==> src/rtl/fp_ctrl_pkg.sv <==
// ==========================================================================
// fp_ctrl_pkg: shared encodings for the FMA sequencer (ops, rounding modes,
// fflags positions, canonical NaNs, controller states).    Rev 1.0
// ==========================================================================
`default_nettype none

package fp_ctrl_pkg;

  typedef enum logic [1:0] {
    OP_FMADD  = 2'b00,
    OP_FMSUB  = 2'b01,
    OP_FNMSUB = 2'b10,
    OP_FNMADD = 2'b11
  } fma_op_e;

  localparam logic [2:0] RM_RNE = 3'b000;
  localparam logic [2:0] RM_RTZ = 3'b001;
  localparam logic [2:0] RM_RDN = 3'b010;
  localparam logic [2:0] RM_RUP = 3'b011;
  localparam logic [2:0] RM_RMM = 3'b100;
  localparam logic [2:0] RM_DYN = 3'b111;

  localparam int FLAG_NV = 4;
  localparam int FLAG_DZ = 3;
  localparam int FLAG_OF = 2;
  localparam int FLAG_UF = 1;
  localparam int FLAG_NX = 0;

  localparam logic [31:0] QNAN32 = 32'h7FC0_0000;
  localparam logic [63:0] QNAN64 = 64'h7FF8_0000_0000_0000;

  typedef enum logic [2:0] {
    ST_IDLE   = 3'd0,
    ST_LAUNCH = 3'd1,
    ST_WAIT   = 3'd2,
    ST_RESP   = 3'd3,
    ST_DRAIN  = 3'd4
  } ctrl_state_e;

  // Only the five static modes may reach the unit; 101/110/111 are reserved.
  function automatic logic rm_legal(input logic [2:0] rm);
    return (rm <= RM_RMM);
  endfunction

endpackage

`default_nettype wire

==> src/rtl/fp_rr_arb2.sv <==
// ==========================================================================
// fp_rr_arb2: two-requester round-robin arbiter; pointer moves to the
// non-granted port on every accept.                         Rev 1.0
// ==========================================================================
`default_nettype none

module fp_rr_arb2 (
  input  logic       clk,
  input  logic       reset_n,
  input  logic [1:0] req_i,
  input  logic       en_i,
  output logic [1:0] gnt_o,
  output logic       gnt_idx_o,
  output logic       accept_o
);

  logic ptr_q, ptr_d;

  always_comb begin
    gnt_idx_o = ptr_q;
    if (!req_i[ptr_q]) gnt_idx_o = ~ptr_q;
    accept_o = en_i & (|req_i);
    gnt_o    = 2'b00;
    if (en_i) gnt_o[gnt_idx_o] = req_i[gnt_idx_o];
    ptr_d = accept_o ? ~gnt_idx_o : ptr_q;
  end

  always_ff @(posedge clk or negedge reset_n) begin
    if (!reset_n) ptr_q <= 1'b0;
    else          ptr_q <= ptr_d;
  end

endmodule

`default_nettype wire

==> src/rtl/fp_fma_ctrl.sv <==
// ==========================================================================
// fp_fma_ctrl: two-port sequencer for the multi-cycle FMA unit with flush,
// timeout and tagged valid/ready response.                  Rev 1.0
// ==========================================================================
`default_nettype none

module fp_fma_ctrl
  import fp_ctrl_pkg::*;
#(
  parameter int FLEN    = 32,
  parameter int TAG_W   = 5,
  parameter int TIMEOUT = 15
) (
  input  logic             clk,
  input  logic             reset_n,
  input  logic             req0_valid,
  output logic             req0_ready,
  input  logic [1:0]       req0_op,
  input  logic [2:0]       req0_rm,
  input  logic [FLEN-1:0]  req0_a,
  input  logic [FLEN-1:0]  req0_b,
  input  logic [FLEN-1:0]  req0_c,
  input  logic [TAG_W-1:0] req0_tag,
  input  logic             req1_valid,
  output logic             req1_ready,
  input  logic [1:0]       req1_op,
  input  logic [2:0]       req1_rm,
  input  logic [FLEN-1:0]  req1_a,
  input  logic [FLEN-1:0]  req1_b,
  input  logic [FLEN-1:0]  req1_c,
  input  logic [TAG_W-1:0] req1_tag,
  input  logic [2:0]       frm,
  input  logic             flush,
  output logic             fma_start,
  output logic [1:0]       fma_op,
  output logic [2:0]       fma_rm,
  output logic [FLEN-1:0]  fma_a,
  output logic [FLEN-1:0]  fma_b,
  output logic [FLEN-1:0]  fma_c,
  input  logic             fma_done,
  input  logic [FLEN-1:0]  fma_result,
  input  logic             fma_nv,
  input  logic             fma_of,
  input  logic             fma_uf,
  input  logic             fma_nx,
  output logic             rsp_valid,
  input  logic             rsp_ready,
  output logic             rsp_src,
  output logic [TAG_W-1:0] rsp_tag,
  output logic [FLEN-1:0]  rsp_result,
  output logic [4:0]       rsp_flags,
  output logic             rsp_illegal,
  output logic             rsp_timeout
);

  localparam int CNT_W = $clog2(TIMEOUT + 1);
  localparam logic [FLEN-1:0] C_QNAN = (FLEN == 64) ? FLEN'(QNAN64) : FLEN'(QNAN32);

  ctrl_state_e      state_q, state_d;
  logic [CNT_W-1:0] cnt_q, cnt_d;
  logic [1:0]       gnt;
  logic             sel, accept, arb_en, to_hit;
  logic             ld, cap_done, cap_to;
  logic [2:0]       w_rm, eff_rm;
  logic [4:0]       w_done_flags;

  logic [1:0]       op_q;
  logic [2:0]       rm_q;
  logic [FLEN-1:0]  a_q, b_q, c_q, res_q;
  logic [TAG_W-1:0] tag_q;
  logic             src_q, ill_q, tmo_q;
  logic [4:0]       flg_q;

  assign arb_en = (state_q == ST_IDLE) && !flush;

  fp_rr_arb2 u_arb (
    .clk       (clk),
    .reset_n   (reset_n),
    .req_i     ({req1_valid, req0_valid}),
    .en_i      (arb_en),
    .gnt_o     (gnt),
    .gnt_idx_o (sel),
    .accept_o  (accept)
  );

  assign req0_ready = gnt[0];
  assign req1_ready = gnt[1];

  assign w_rm   = sel ? req1_rm : req0_rm;
  assign eff_rm = (w_rm == RM_DYN) ? frm : w_rm;
  // Counter holds cycles elapsed since the start pulse; abort lands the
  // response exactly TIMEOUT cycles after start.
  assign to_hit = (cnt_q == CNT_W'(TIMEOUT - 1));

  always_comb begin
    w_done_flags          = 5'b00000;
    w_done_flags[FLAG_NV] = fma_nv;
    w_done_flags[FLAG_OF] = fma_of;
    w_done_flags[FLAG_UF] = fma_uf;
    w_done_flags[FLAG_NX] = fma_nx;
  end

  always_comb begin
    state_d   = state_q;
    cnt_d     = cnt_q;
    fma_start = 1'b0;
    rsp_valid = 1'b0;
    ld        = 1'b0;
    cap_done  = 1'b0;
    cap_to    = 1'b0;
    case (state_q)
      ST_IDLE: begin
        if (accept) begin
          ld      = 1'b1;
          state_d = rm_legal(eff_rm) ? ST_LAUNCH : ST_RESP;
        end
      end
      ST_LAUNCH: begin
        fma_start = 1'b1;
        cnt_d     = CNT_W'(1);
        state_d   = flush ? ST_DRAIN : ST_WAIT;
      end
      ST_WAIT: begin
        cnt_d = cnt_q + CNT_W'(1);
        // If the unit already finished this cycle there is nothing left to drain.
        if (flush)         state_d = (fma_done || to_hit) ? ST_IDLE : ST_DRAIN;
        else if (fma_done) begin cap_done = 1'b1; state_d = ST_RESP; end
        else if (to_hit)   begin cap_to   = 1'b1; state_d = ST_RESP; end
      end
      ST_RESP: begin
        rsp_valid = 1'b1;
        if (flush || rsp_ready) state_d = ST_IDLE;
      end
      ST_DRAIN: begin
        cnt_d = cnt_q + CNT_W'(1);
        if (fma_done || to_hit) state_d = ST_IDLE;
      end
      default: state_d = ST_IDLE;
    endcase
  end

  always_ff @(posedge clk or negedge reset_n) begin
    if (!reset_n) begin
      state_q <= ST_IDLE;
      cnt_q   <= '0;
      op_q    <= '0;
      rm_q    <= '0;
      a_q     <= '0;
      b_q     <= '0;
      c_q     <= '0;
      tag_q   <= '0;
      src_q   <= 1'b0;
      res_q   <= '0;
      flg_q   <= '0;
      ill_q   <= 1'b0;
      tmo_q   <= 1'b0;
    end else begin
      state_q <= state_d;
      cnt_q   <= cnt_d;
      if (ld) begin
        op_q  <= sel ? req1_op  : req0_op;
        rm_q  <= eff_rm;
        a_q   <= sel ? req1_a   : req0_a;
        b_q   <= sel ? req1_b   : req0_b;
        c_q   <= sel ? req1_c   : req0_c;
        tag_q <= sel ? req1_tag : req0_tag;
        src_q <= sel;
        res_q <= '0;
        flg_q <= '0;
        ill_q <= !rm_legal(eff_rm);
        tmo_q <= 1'b0;
      end
      if (cap_done) begin
        res_q <= fma_result;
        flg_q <= w_done_flags;
      end
      if (cap_to) begin
        res_q          <= C_QNAN;
        flg_q          <= 5'b00000;
        flg_q[FLAG_NV] <= 1'b1;
        tmo_q          <= 1'b1;
      end
    end
  end

  assign fma_op      = op_q;
  assign fma_rm      = rm_q;
  assign fma_a       = a_q;
  assign fma_b       = b_q;
  assign fma_c       = c_q;
  assign rsp_src     = src_q;
  assign rsp_tag     = tag_q;
  assign rsp_result  = res_q;
  assign rsp_flags   = flg_q;
  assign rsp_illegal = ill_q;
  assign rsp_timeout = tmo_q;

endmodule

`default_nettype wire

==> config.mk <==
export PLATFORM = asap7
export DESIGN_NAME = fp_fma_ctrl
export DESIGN_NICKNAME = d
export VERILOG_FILES = /design/src/rtl/fp_ctrl_pkg.sv /design/src/rtl/fp_rr_arb2.sv /design/src/rtl/fp_fma_ctrl.sv
export SDC_FILE = /design/constraint.sdc
export NUM_CORES = 1
export LEC_CHECK = 0
export ABC_AREA = 1
export BUFFER_PORTS_ARGS = -buffer_cell BUFx4_ASAP7_75t_R
export CAP_MARGIN = 20
export CORE_ASPECT_RATIO = 0.5
export CORE_MARGIN = 1
export CORE_UTILIZATION = 48
export CORNER = BC
export DETAILED_ROUTE_END_ITERATION = 6
export GPL_ROUTABILITY_DRIVEN = 1
export GPL_TIMING_DRIVEN = 0
export PLACE_DENSITY = 0.82
export SETUP_SLACK_MARGIN = 5.0
export SLEW_MARGIN = 5
export SYNTH_ARGS = -nofsm -noshare
export SYNTH_HDL_FRONTEND = slang
export SYNTH_SLANG_ARGS = --single-unit
==> constraint.sdc <==
# times in ps, capacitances in fF
create_clock -name clk -period 200 [get_ports clk]
set_clock_uncertainty 5 [all_clocks]
set_input_delay 10 -clock clk [delete_from_list [all_inputs] [get_ports clk]]
set_output_delay 10 -clock clk [all_outputs]
set_load 2 [all_outputs]
==> results of run 1 <==
[cells in the mapped netlist, types with 4 or more instances]
library cell / number / share of area
AND2x2: 4 / 0.0033
AND3x1: 6 / 0.0049
AO21x1: 26 / 0.021
AO221x1: 103 / 0.14
AO32x1: 26 / 0.028
BUFx2: 24 / 0.016
BUFx3: 17 / 0.014
DFFASRHQNx1: 153 / 0.54
INVx1: 167 / 0.068
NAND2x1: 11 / 0.0090
NOR2x1: 115 / 0.094
NOR2x2: 5 / 0.0068
OAI21x1: 17 / 0.018
[repair_timing]
| action | 4_1_cts |
|---|---|
| endpoints found under the hold margin | 299 |
| setup endpoints to repair | 114 |
| hold buffers | 279 |
| gates resized for setup | 40 |
| gates cloned | 2 |
| pin swaps | 5 |
| setup buffers | 16 |
[cells by family after synthesis]
kind of cell	share of synthesized area
compound gates	0.222
simple gates	0.128
flops	0.540
buf+inv	0.108
xor+xnor	0.00149
other cells	0.000814
[metrics by stage]
stage / hold WS, ps / instance area [um2] / setup WS, ps / utilization
after CTS: -37.5 / 186 / -14.3 / 0.860
after detailed placement: 18.4 / 158 / -8.85 / 0.731
after global placement: 24.0 / 158 / -7.27 / 0.728
after floorplan: -11.9 / 114 / 6.04 / -
==> key figures, run 1 <==
Synthesis
  • Register bit total from synthesis: 153
  • Async set-or-reset flop fraction in the synthesized netlist: 1.00
  • Post-synth cell types: 31
  • Share of the yosys chip area belonging to registers: 0.540
  • YS warnings: 1
  • Mapped Area: 107 um2
  • Cell count after synthesis: 706
  • Top FF cell, synth: DFFASRHQNx1
  • Syn_area_per_cell: 0.152 um2

Status
  • Run Error: [ERROR DPL-0033] detailed placement checks failed during check placement.
  • Status: stopped before the end
  • Fail Step: 5_1_grt

Clocking
  • Root buf cell: BUFx4
  • Num CTS Buffers: 17
  • Max clock buf depth: 2
  • CTS sink cnt: 153
  • H-tree levels: 4

Die
  • Num rows: 38
  • Die W: 23.2 um
  • Die height: 12.6 um
  • Number of I/O pins: 408
  • Initial core utilization: 0.496

Place
  • DPL Wire Length: 2.70 mm
  • Final GP Congestion: 0.583
  • I/O Buffers: 406
  • Post-Place Cells: 1342

STA
  • Worst setup endpoint GRT: req1_ready
  • Worst EP kind: primary output

Global routing
  • Largest net degree at the start of global routing: 71
==> run 2, diff against run 1 <==
- CORE_ASPECT_RATIO: 0.5 -> not set
- CORE_UTILIZATION: 48 -> 40
- PLACE_DENSITY: 0.82 -> not set
- PLACE_DENSITY_LB_ADDON: not set -> 0.15
- SETUP_SLACK_MARGIN: 5.0 -> not set
==> key figures, run 2 <==
Worst setup path
  • Critical-path cell list: AND2x4 -> NAND2x2 -> NOR2x2 -> INVx3 -> NOR2x2 -> BUFx6f -> BUFx6f
  • Flop2flop setup slack: -14 ps
  • Worst R2R Path Depth: 8
  • Max FO, Critical Path: 3
  • Crit path arrival time: 199 ps
  • Critical R2R Capture: fma_a[19]$_DFFE_PN0P_
  • Crit path largest cell delay: 47 ps
  • Reg-to-reg startpoint: u_arb.ptr_q$_DFFE_PN0P_
  • CP Buf/Inv Count: 3
  • CP endpoint kind: output port
  • Delay-heaviest family, CP: simple AND/OR/NAND/NOR gates
  • WP data required: 185 ps
  • Setup CP Type: flop to output port
  • Crit-path slowest cell: DFFASRHQNx1
  • Setup crit start kind: flop

Die
  • Total core area: 264 um2
  • Die height: 18.4 um
  • Initial core utilization: 0.407
  • Num rows: 60
  • Die W: 18.4 um
  • Number of I/O pins: 408
  • Full die area: 338 um2

Synthesis
  • Yosys top cell area share: 0.540
  • Top FF cell, synth: DFFASRHQNx1
  • Syn_area_per_cell: 0.152 um2
  • Mapped Area: 107 um2
  • Cell count after synthesis: 706
  • Main area contributors after synthesis: DFFASRHQNx1 54%, AO221x1 14%, NOR2x1 9.4%
  • Synth top cells by count: 167 x INVx1, 153 x DFFASRHQNx1, 115 x NOR2x1, 103 x AO221x1
  • Async set-or-reset flop fraction in the synthesized netlist: 1.00
  • Post-synth cell types: 31
  • YS warnings: 1
  • Register bit total from synthesis: 153
  • Leading area contributor after synthesis: DFFASRHQNx1
  • Count leader, synth: INVx1
  • Share of the yosys chip area belonging to registers: 0.540

Power and ir drop
  • Total power: 7.42 mW
  • Worst vdd ir: 16.7 mV
  • Leak Pwr: 115 nW
  • Power density over cell area: 34000 mW/mm2

Routing
  • Total wire length: 4.50 mm
  • Initial DRC Count: 373
  • Avg WL per Cell: 2.16 um
  • Via Count: 13.1k
  • # DRC: 0
  • Via-to-Cell Ratio: 6.29
  • Remaining antenna violation count: 0
  • Drt pass-1 iters: 6

STA
  • Hold slack: -14.9 ps
  • Final min period: 214 ps
  • RSZ-0062 raised after global routing: true
  • Max_slew headroom: 0.611
  • Hold Fails Final Rpt: 109
  • Final period util: 1.07
  • Tightest Pin Transition: 125 ps
  • Max Slew Vio Count: 0
  • Setup Viol. Count Final: 102
  • Worst setup margin: -14.4 ps
  • Fmax: 4660 MHz
  • Setup_tns: -657 ps

Clocking
  • Num CTS Buffers: 17
  • Clk pin slew, worst setup/hold paths: 17 ps
  • Max clock buf depth: 2
  • CTS sink cnt: 153
  • Root buf cell: BUFx4
  • Worst-Skew Late Latency: 63 ps
  • H-tree levels: 4
  • CTS tree: built

Global routing
  • Remaining global-route overflow: 0
  • Global-route wire length before repair: 5.35 mm
  • Vias in the first global route: 10.1k
  • All-layer global routing usage: 0.123
  • Largest net degree at the start of global routing: 66

Layout
  • ANT cells: 0
  • Final Util: 0.826
  • Most frequent standard cell in the layout excluding fill and tap cells: BUFx2
  • Layout cell share with drive strength beyond 1: 0.605
  • Most frequent cells in the layout: 648 x BUFx2, 408 x BUFx4, 164 x INVx1
  • Area grow syn2layout: 103%
  • Nets: 2212
  • Design Area, Final: 218 um2

Place
  • DPL Wire Length: 2.56 mm
  • Final GP Congestion: 0.580
  • DP Area: 160 um2
  • I/O Buffers: 406

Status
  • Status: finished, violations left
  • Failing checks: hold timing, setup timing

Flow run
  • Max_cap viols: 0

Worst hold path
  • Hold depth: 4
  • Hold Crit Start: req1_b[16]
  • HP Class: primary input to flop
  • Hold EP: fma_b[16]$_DFFE_PN0P_
run 2: final cells by class:
class | count | area [um2]
tie | 154 | 6.74
sequential | 153 | 58.0
fill | 929 | 45.9
timing repair buffer | 1080 | 92.3
clock buffer | 20 | 3.89
multi-input combinational | 335 | 38.5
tap | 120 | 3.50
buffer | 43 | 5.61
clock inverter | 12 | 2.13
inverter | 170 | 7.58
run 2: how the worst max path moves through the flow:
stage,start,end,slack [ps],cells past startpoint
5_1_grt,state_q[0]$_DFFE_PN0P_,req1_ready,-23,7
3_3_place_gp,state_q[1]$_DFFE_PN0P_,rsp_result[29]$_DFFE_PN0P_,-11,6
4_1_cts,state_q[1]$_DFFE_PN0P_,req1_ready,-15,7
3_5_place_dp,u_arb.ptr_q$_DFFE_PN0P_,fma_b[31]$_DFFE_PN0P_,-11,7
6_report,state_q[0]$_DFFE_PN0P_,req1_ready,-14,7
2_1_floorplan,state_q[1]$_DFFE_PN0P_,rsp_result[27]$_DFFE_PN0P_,6,6
run 2: per-stage QoR:
stage / setup WS (ps) / std cells / hold WS [ps]
2_1_floorplan: 6.04 / 858 / -11.9
3_3_place_gp: -10.8 / 1384 / 24.0
3_5_place_dp: -10.6 / 1386 / 17.9
4_1_cts: -15.3 / 1717 / -39.2
5_1_grt: -23.2 / 2087 / -17.8
6_report: -14.4 / 2087 / -14.9
run 2: timing repair:
item / 4_1_cts / 5_1_grt
setup buffers: 13 / 13
pin swaps: 6 / 7
hold endpoints to repair: 300 / 145
cloned: 1 / 10
hold buffers: 288 / 349
gates resized for setup: 38 / 52
setup endpoints to repair: 106 / 128
run 2: worst min-delay path, delay by kind of cell:
kind	cells	cell delay, ps
buf+inv	3	40
compound gates	1	16
run 2: kinds of logic (layout without fill, tap and decap cells):
group                  count (synthesis)  in the layout  synth area share
buffers and inverters                216           1325             0.108
AO/OA/AOI/OAI                        184            184             0.222
flip-flops                           153            153             0.540
AND/OR/NAND/NOR                      150            150             0.128
other                                  2            154          0.000814
XOR/XNOR                               1              1           0.00149
run 2: routing by layer:
layer / vias to the layer above / track usage / wire, um / part of all wire
M6: 0 / 0 / 0 / 0
M7: - / 0 / 0 / 0
M1: 4710 / - / - / -
M4: 306 / 0.0459 / 550 / 0.12
M3: 1332 / 0.232 / 2310 / 0.51
M5: 0 / 0.0693 / 335 / 0.074
M2: 6780 / 0.267 / 1300 / 0.29
run 2: report_power, final:
group | switching [mW] | internal [mW] | total, mW
logic | 1.74 | 2.26 | 4.01
registers | 0.393 | 1.90 | 2.30
clock network | 0.529 | 0.588 | 1.12
total | 2.66 | 4.76 | 7.42
Power figures use the tool's default switching activity.
==> run 3, diff against run 2 <==
- CORE_UTILIZATION: 40 -> 25
==> key figures, run 3 (synthesized netlist as in run 2, its figures left out) <==
Worst setup path
  • Setup CP Type: flop to output port
  • Max FO, Critical Path: 3
  • CP endpoint kind: output port
  • Crit path arrival time: 201 ps
  • Setup crit start kind: flop
  • WP data required: 185 ps
  • Flop2flop setup slack: -9 ps

Die
  • Total core area: 424 um2
  • Initial core utilization: 0.253
  • Full die area: 517 um2
  • Number of I/O pins: 408
  • Num rows: 76
  • Die height: 22.7 um
  • Die W: 22.7 um

Clocking
  • Clk pin slew, worst setup/hold paths: 14 ps
  • CTS tree: built
  • H-tree levels: 4
  • Worst-Skew Late Latency: 65 ps
  • Max clock buf depth: 2
  • CTS sink cnt: 153
  • Num CTS Buffers: 17
  • Root buf cell: BUFx4

Power and ir drop
  • Leak Pwr: 114 nW
  • Switch share: 0.345
  • Total power: 7.30 mW
  • Worst vdd ir: 9.18 mV
  • Part of the power in the clock network: 0.155
  • Int Pwr: 4.78 mW
  • Sw power: 2.52 mW
  • Power density over cell area: 33600 mW/mm2
  • Sequential Power Share: 0.311
  • Combinational power share: 0.534

STA
  • Hold Fails Final Rpt: 109
  • Fmax: 4620 MHz
  • Tightest Pin Transition: 178 ps
  • Hold slack: -17.9 ps
  • Final min period: 216 ps
  • Max_slew headroom: 0.444
  • Setup_tns: -334 ps
  • Setup Viol. Count Final: 82
  • Final period util: 1.08
  • Worst setup margin: -16.5 ps
  • Max Slew Vio Count: 0
  • RSZ-0062 raised after global routing: true

Global routing
  • GR Util M2: 0.193
  • Vias in the first global route: 10.4k
  • All-layer global routing usage: 0.0897
  • Remaining global-route overflow: 0
  • Global-route wire length before repair: 5.69 mm
  • Largest net degree at the start of global routing: 67
  • GR peak layer: M2
  • M4 Usage GRT: 0.0419
  • GRT M3 Usage: 0.168

Routing
  • M2 WL: 1.51 mm
  • Initial DRC Count: 274
  • # DRC: 0
  • Via Count: 12.2k
  • Via-to-Cell Ratio: 5.76
  • Remaining antenna violation count: 0
  • M3 wire length: 1.96 mm
  • Total wire length: 4.19 mm
  • Drt pass-1 iters: 5
  • WL M4: 489 um
  • Avg WL per Cell: 1.98 um

Status
  • Status: finished, violations left
  • Failing checks: hold timing, setup timing

Place
  • DPL Wire Length: 2.86 mm
  • I/O Buffers: 406
  • Final GP Congestion: 0.572
  • Setup slack at placement: -14.6 ps

Layout
  • Area grow syn2layout: 103%
  • Most frequent cells in the layout: 656 x BUFx2, 403 x BUFx4, 165 x INVx1
  • Layout cell share with drive strength beyond 1: 0.605
  • ANT cells: 0
  • Most frequent standard cell in the layout excluding fill and tap cells: BUFx2
  • Final Util: 0.513
  • Nets: 2216

Flow run
  • Max_cap viols: 0

Worst hold path
  • HP Class: primary input to flop
-- run 3: final timing paths --
kind,startpoint,endpoint,cells past startpoint
min in group asynchronous,reset_n,fma_a[31]$_DFFE_PN0P_,6
min,req1_c[5],fma_c[5]$_DFFE_PN0P_,4
min reg2reg,fma_rm[2]$_DFFE_PN0P_,fma_rm[2]$_DFFE_PN0P_,1
max,state_q[0]$_DFFE_PN0P_,req1_ready,7
max in group asynchronous,reset_n,fma_b[5]$_DFFE_PN0P_,7
max reg2reg,state_q[1]$_DFFE_PN0P_,rsp_result[28]$_DFFE_PN0P_,8
-- run 3: layer usage --
metal	vias up	part of all wire
M1	4717	-
M2	6418	0.36
M3	852	0.47
M4	246	0.12
M5	0	0.057
M6	0	0
M7	-	0
-- run 3: critical path: stages (launching register included) --
cell and delay [ps]:
DFFASRHQNx1 49, AND2x4 20, NAND2x2 10, NOR2x2 13, INVx3 9, NOR2x2 9
BUFx6f 14, BUFx6f 12
-- run 3: cell type report --
class / instances / area, um2
Fill cell: 2134 / 207
Timing Repair Buffer: 1083 / 92.1
Sequential cell: 153 / 58.0
Multi-Input combinational cell: 335 / 38.4
Inverter: 170 / 7.52
Tie cell: 154 / 6.74
Buffer: 44 / 5.26
Clock buffer: 23 / 4.49
Tap cell: 152 / 4.43
Clock inverter: 8 / 0.700
-- run 3: what timing repair did --
| action | CTS | global route |
|---|---|---|
| pin swaps | 8 | 8 |
| endpoints found under the setup margin | 119 | 150 |
| resized for setup | 57 | 15 |
| endpoints found under the hold margin | 300 | 147 |
| hold buffers | 294 | 354 |
| setup buffers | 19 | 8 |
-- run 3: power groups by stage --
stage | logic [mW] | registers (mW) | clock network (mW)
3_5_place_dp | 3.41 | 2.30 | 0
4_1_cts | 3.70 | 2.27 | 1.15
2_1_floorplan | 2.00 | 2.26 | 0
5_1_grt | 4.08 | 2.30 | 1.19
6_report | 3.90 | 2.27 | 1.13
3_3_place_gp | 3.41 | 2.30 | 0
-- run 3: per-stage QoR --
stage	cells	instance area (um2)
6_report	2122	218
3_5_place_dp	1418	161
4_1_cts	1760	190
2_1_floorplan	858	114
5_1_grt	2122	218
3_3_place_gp	1416	160
==> run 4, diff against run 3 <==
- REMOVE_ABC_BUFFERS: not set -> 1
- SYNTH_HIERARCHICAL: not set -> 1
- SYNTH_MINIMUM_KEEP_SIZE: not set -> 0
==> key figures, run 4 <==
Status
  • Status: finished, violations left
  • Failing checks: setup timing

Die
  • Die height: 24.2 um
  • Initial core utilization: 0.254
  • Full die area: 584 um2
  • Total core area: 483 um2
  • Num rows: 81
  • Number of I/O pins: 408
  • Die W: 24.2 um

Global routing
  • All-layer global routing usage: 0.0895
  • Vias in the first global route: 11.6k
  • Largest net degree at the start of global routing: 62
  • Remaining global-route overflow: 0
  • Global-route wire length before repair: 6.43 mm

STA
  • Final min period: 249 ps
  • Setup_tns: -5788 ps
  • Worst setup margin: -49.2 ps
  • Hold Fails Final Rpt: 0
  • RSZ-0062 raised after global routing: true
  • Max Slew Vio Count: 0
  • Setup Viol. Count Final: 151
  • Fmax: 4010 MHz
  • Hold slack: 3.87 ps
  • Max_slew headroom: 0.422
  • Final period util: 1.25
  • Tightest Pin Transition: 185 ps

Synthesis
  • Register bit total from synthesis: 153
  • Cell count after synthesis: 952
  • Share of the yosys chip area belonging to registers: 0.473
  • Adder-cell share of the synthesized area: 0
  • Leading area contributor after synthesis: DFFASRHQNx1
  • Async set-or-reset flop fraction in the synthesized netlist: 1.00
  • YS warnings: 33
  • Count leader, synth: AO21x1
  • Largest family of logic cells by synthesized area: compound AO/OA/AOI/OAI gates
  • Syn_area_per_cell: 0.129 um2
  • Post-synth cell types: 27
  • Yosys top cell area share: 0.473
  • Main area contributors after synthesis: DFFASRHQNx1 47%, AO21x1 15%, NOR2x1 9.3%
  • Complex-gate fraction of the synthesized area: 0.219
  • Synth top cells by count: 215 x AO21x1, 193 x INVx1, 153 x DFFASRHQNx1, 131 x NOR2x1, 105 x AND2x2
  • Mapped Area: 123 um2
  • XOR/XNOR share of the synthesized area: 0
  • Top FF cell, synth: DFFASRHQNx1
  • Simple-Gate Fraction of Synth Area: 0.197

Place
  • I/O Buffers: 406
  • DPL Wire Length: 2.77 mm
  • Final GP Congestion: 0.540
  • Setup slack at placement: -167 ps

Layout
  • Area grow syn2layout: 101%
  • Area of the multi-input gates: 54.6 um2
  • Most frequent cells in the layout: 683 x BUFx2, 405 x BUFx4, 215 x AO21x1
  • Nets: 2513
  • ANT cells: 0
  • FILL cells: 2311
  • Register area: 58.0 um2
  • Layout cell share with drive strength beyond 1: 0.617
  • Most frequent standard cell in the layout excluding fill and tap cells: BUFx2

Worst setup path
  • Delay-heaviest family, CP: buffers and inverters
  • Critical-path cell list: NAND2x2 -> INVx2 -> NAND2x2 -> NOR2x1 -> OAI21x1 -> INVx2 -> INVx3 -> NOR2x2 -> BUFx6f -> BUFx12f -> BUFx16f -> BUFx16f -> NOR2x2 -> AO21x1
  • CP Buf/Inv Count: 7
  • Max FO, Critical Path: 5
  • WP data required: 241 ps
  • Crit path arrival time: 290 ps
  • CP endpoint kind: flop
  • Setup CP Type: flop to flop
  • Crit path largest cell delay: 50 ps
  • Crit-path slowest cell: DFFASRHQNx1
  • Reg-to-reg startpoint: state_q[0]$_DFFE_PN0P_
  • Setup crit start: state_q[0]$_DFFE_PN0P_
  • Setup crit start kind: flop

Clocking
  • Root buf cell: BUFx8
  • CTS tree: built
  • Num CTS Buffers: 17
  • Clk pin slew, worst setup/hold paths: 10 ps
  • H-tree levels: 4
  • Max clock buf depth: 2
  • Worst-Skew Late Latency: 61 ps
  • CTS sink cnt: 153

Routing
  • M3 wire length: 2.30 mm
  • # DRC: 0
  • Remaining antenna violation count: 0
  • Initial DRC Count: 136
  • Via Count: 13.9k
  • Via-to-Cell Ratio: 5.73
  • Avg WL per Cell: 1.99 um
  • Total wire length: 4.83 mm
  • Drt pass-1 iters: 3
  • WL M4: 529 um
  • M2 WL: 1.73 mm

Power and ir drop
  • Int Pwr: 5.83 mW
  • Switch share: 0.353
  • Total power: 9.00 mW
  • Sw power: 3.18 mW
  • Combinational power share: 0.559
  • Worst vdd ir: 18.5 mV
  • Leak Pwr: 144 nW
  • Part of the power in the clock network: 0.171
  • Power density over cell area: 36400 mW/mm2
  • Sequential Power Share: 0.270

Flow run
  • Max_cap viols: 0

Worst hold path
  • HP Class: primary input to flop
  • Hold Crit Start: req1_rm[2]
[run 4: cell count changes in the layout (fill, tap and decap cells not counted), sizes merged, moves of 16 or more]
cell | before | now
AO21 | 29 | 215
AO221 | 103 | 0
AO32 | 26 | 1
NOR2 | 120 | 136
INV | 178 | 203
AND2 | 6 | 106
BUF | 1150 | 1210
OAI22 | 0 | 36
[run 4: per-layer routing]
| metal | up-vias | GRT usage |
|---|---|---|
| M1 | 5384 | - |
| M4 | 230 | 0.0531 |
| M2 | 7420 | 0.188 |
| M6 | 0 | 0 |
| M5 | 2 | 0.0342 |
| M7 | - | 0 |
| M3 | 876 | 0.167 |
[run 4: final cells by class]
| type | count | area share |
|---|---|---|
| Clock buffer | 26 | 0.0286 |
| Clock inverter | 4 | 0.00124 |
| Inverter | 196 | 0.0362 |
| Multi-Input combinational cell | 546 | 0.221 |
| Sequential cell | 153 | 0.235 |
| Tap cell | 162 | 0.0191 |
| Tie cell | 154 | 0.0272 |
| Timing Repair Buffer | 1184 | 0.431 |
| Timing Repair inverter | 3 | 0.00112 |
[run 4: power groups by stage]
stage / clock [mW] / sequential (mW) / combinational [mW]
after floorplan: 0 / 2.35 / 2.60
after global placement: 0 / 2.40 / 4.12
after detailed placement: 0 / 2.39 / 4.04
after CTS: 1.57 / 2.41 / 4.67
after global routing: 1.61 / 2.47 / 5.24
final: 1.54 / 2.43 / 5.03
[run 4: tightest hold or removal path, cell delays in order]
cell and delay (ps):
BUFx4 15, INVx1 7, NAND2x2 6, NAND2x2 9, NOR2x1 7, OA21x2 14
OAI21x1 6, AOI21x1 6
[run 4: final timing paths]
kind                                              end  slack (ps)  cells past startpoint
setup reg to reg                fma_b[20]$_DFFE_PN0P_         -49                     14
hold reg to reg             rsp_result[7]$_DFFE_PN0P_          32                      1
hold / removal                 state_q[1]$_DFFE_PN0P_           4                      8
max in group asynchronous       fma_c[18]$_DFFE_PN0P_          84                      7
min in group asynchronous  rsp_result[24]$_DFFE_PN0P_           5                      6
setup / recovery                fma_b[20]$_DFFE_PN0P_         -49                     14
[run 4: what timing repair did]
| item | CTS | global route |
|---|---|---|
| hold buffers | 345 | 337 |
| setup buffers | 36 | 31 |
| endpoints found under the setup margin | 152 | 155 |
| gates resized for setup | 95 | 62 |
| cloned | 24 | 2 |
| hold endpoints to repair | 200 | 146 |
| pin swaps | 9 | 5 |
[run 4: logic make-up after synthesis]
group | count (synthesis)
AND/OR/NAND/NOR | 270
flip-flops | 153
AO/OA/AOI/OAI | 273
buffers and inverters | 253
other | 3
[run 4: per-stage QoR]
step | instance area [um2] | cells | utilization
2_1_floorplan | 124 | 1046 | -
3_3_place_gp | 171 | 1614 | 0.353
3_5_place_dp | 174 | 1625 | 0.360
4_1_cts | 217 | 2060 | 0.450
5_1_grt | 247 | 2428 | 0.512
6_report | 247 | 2428 | 0.512
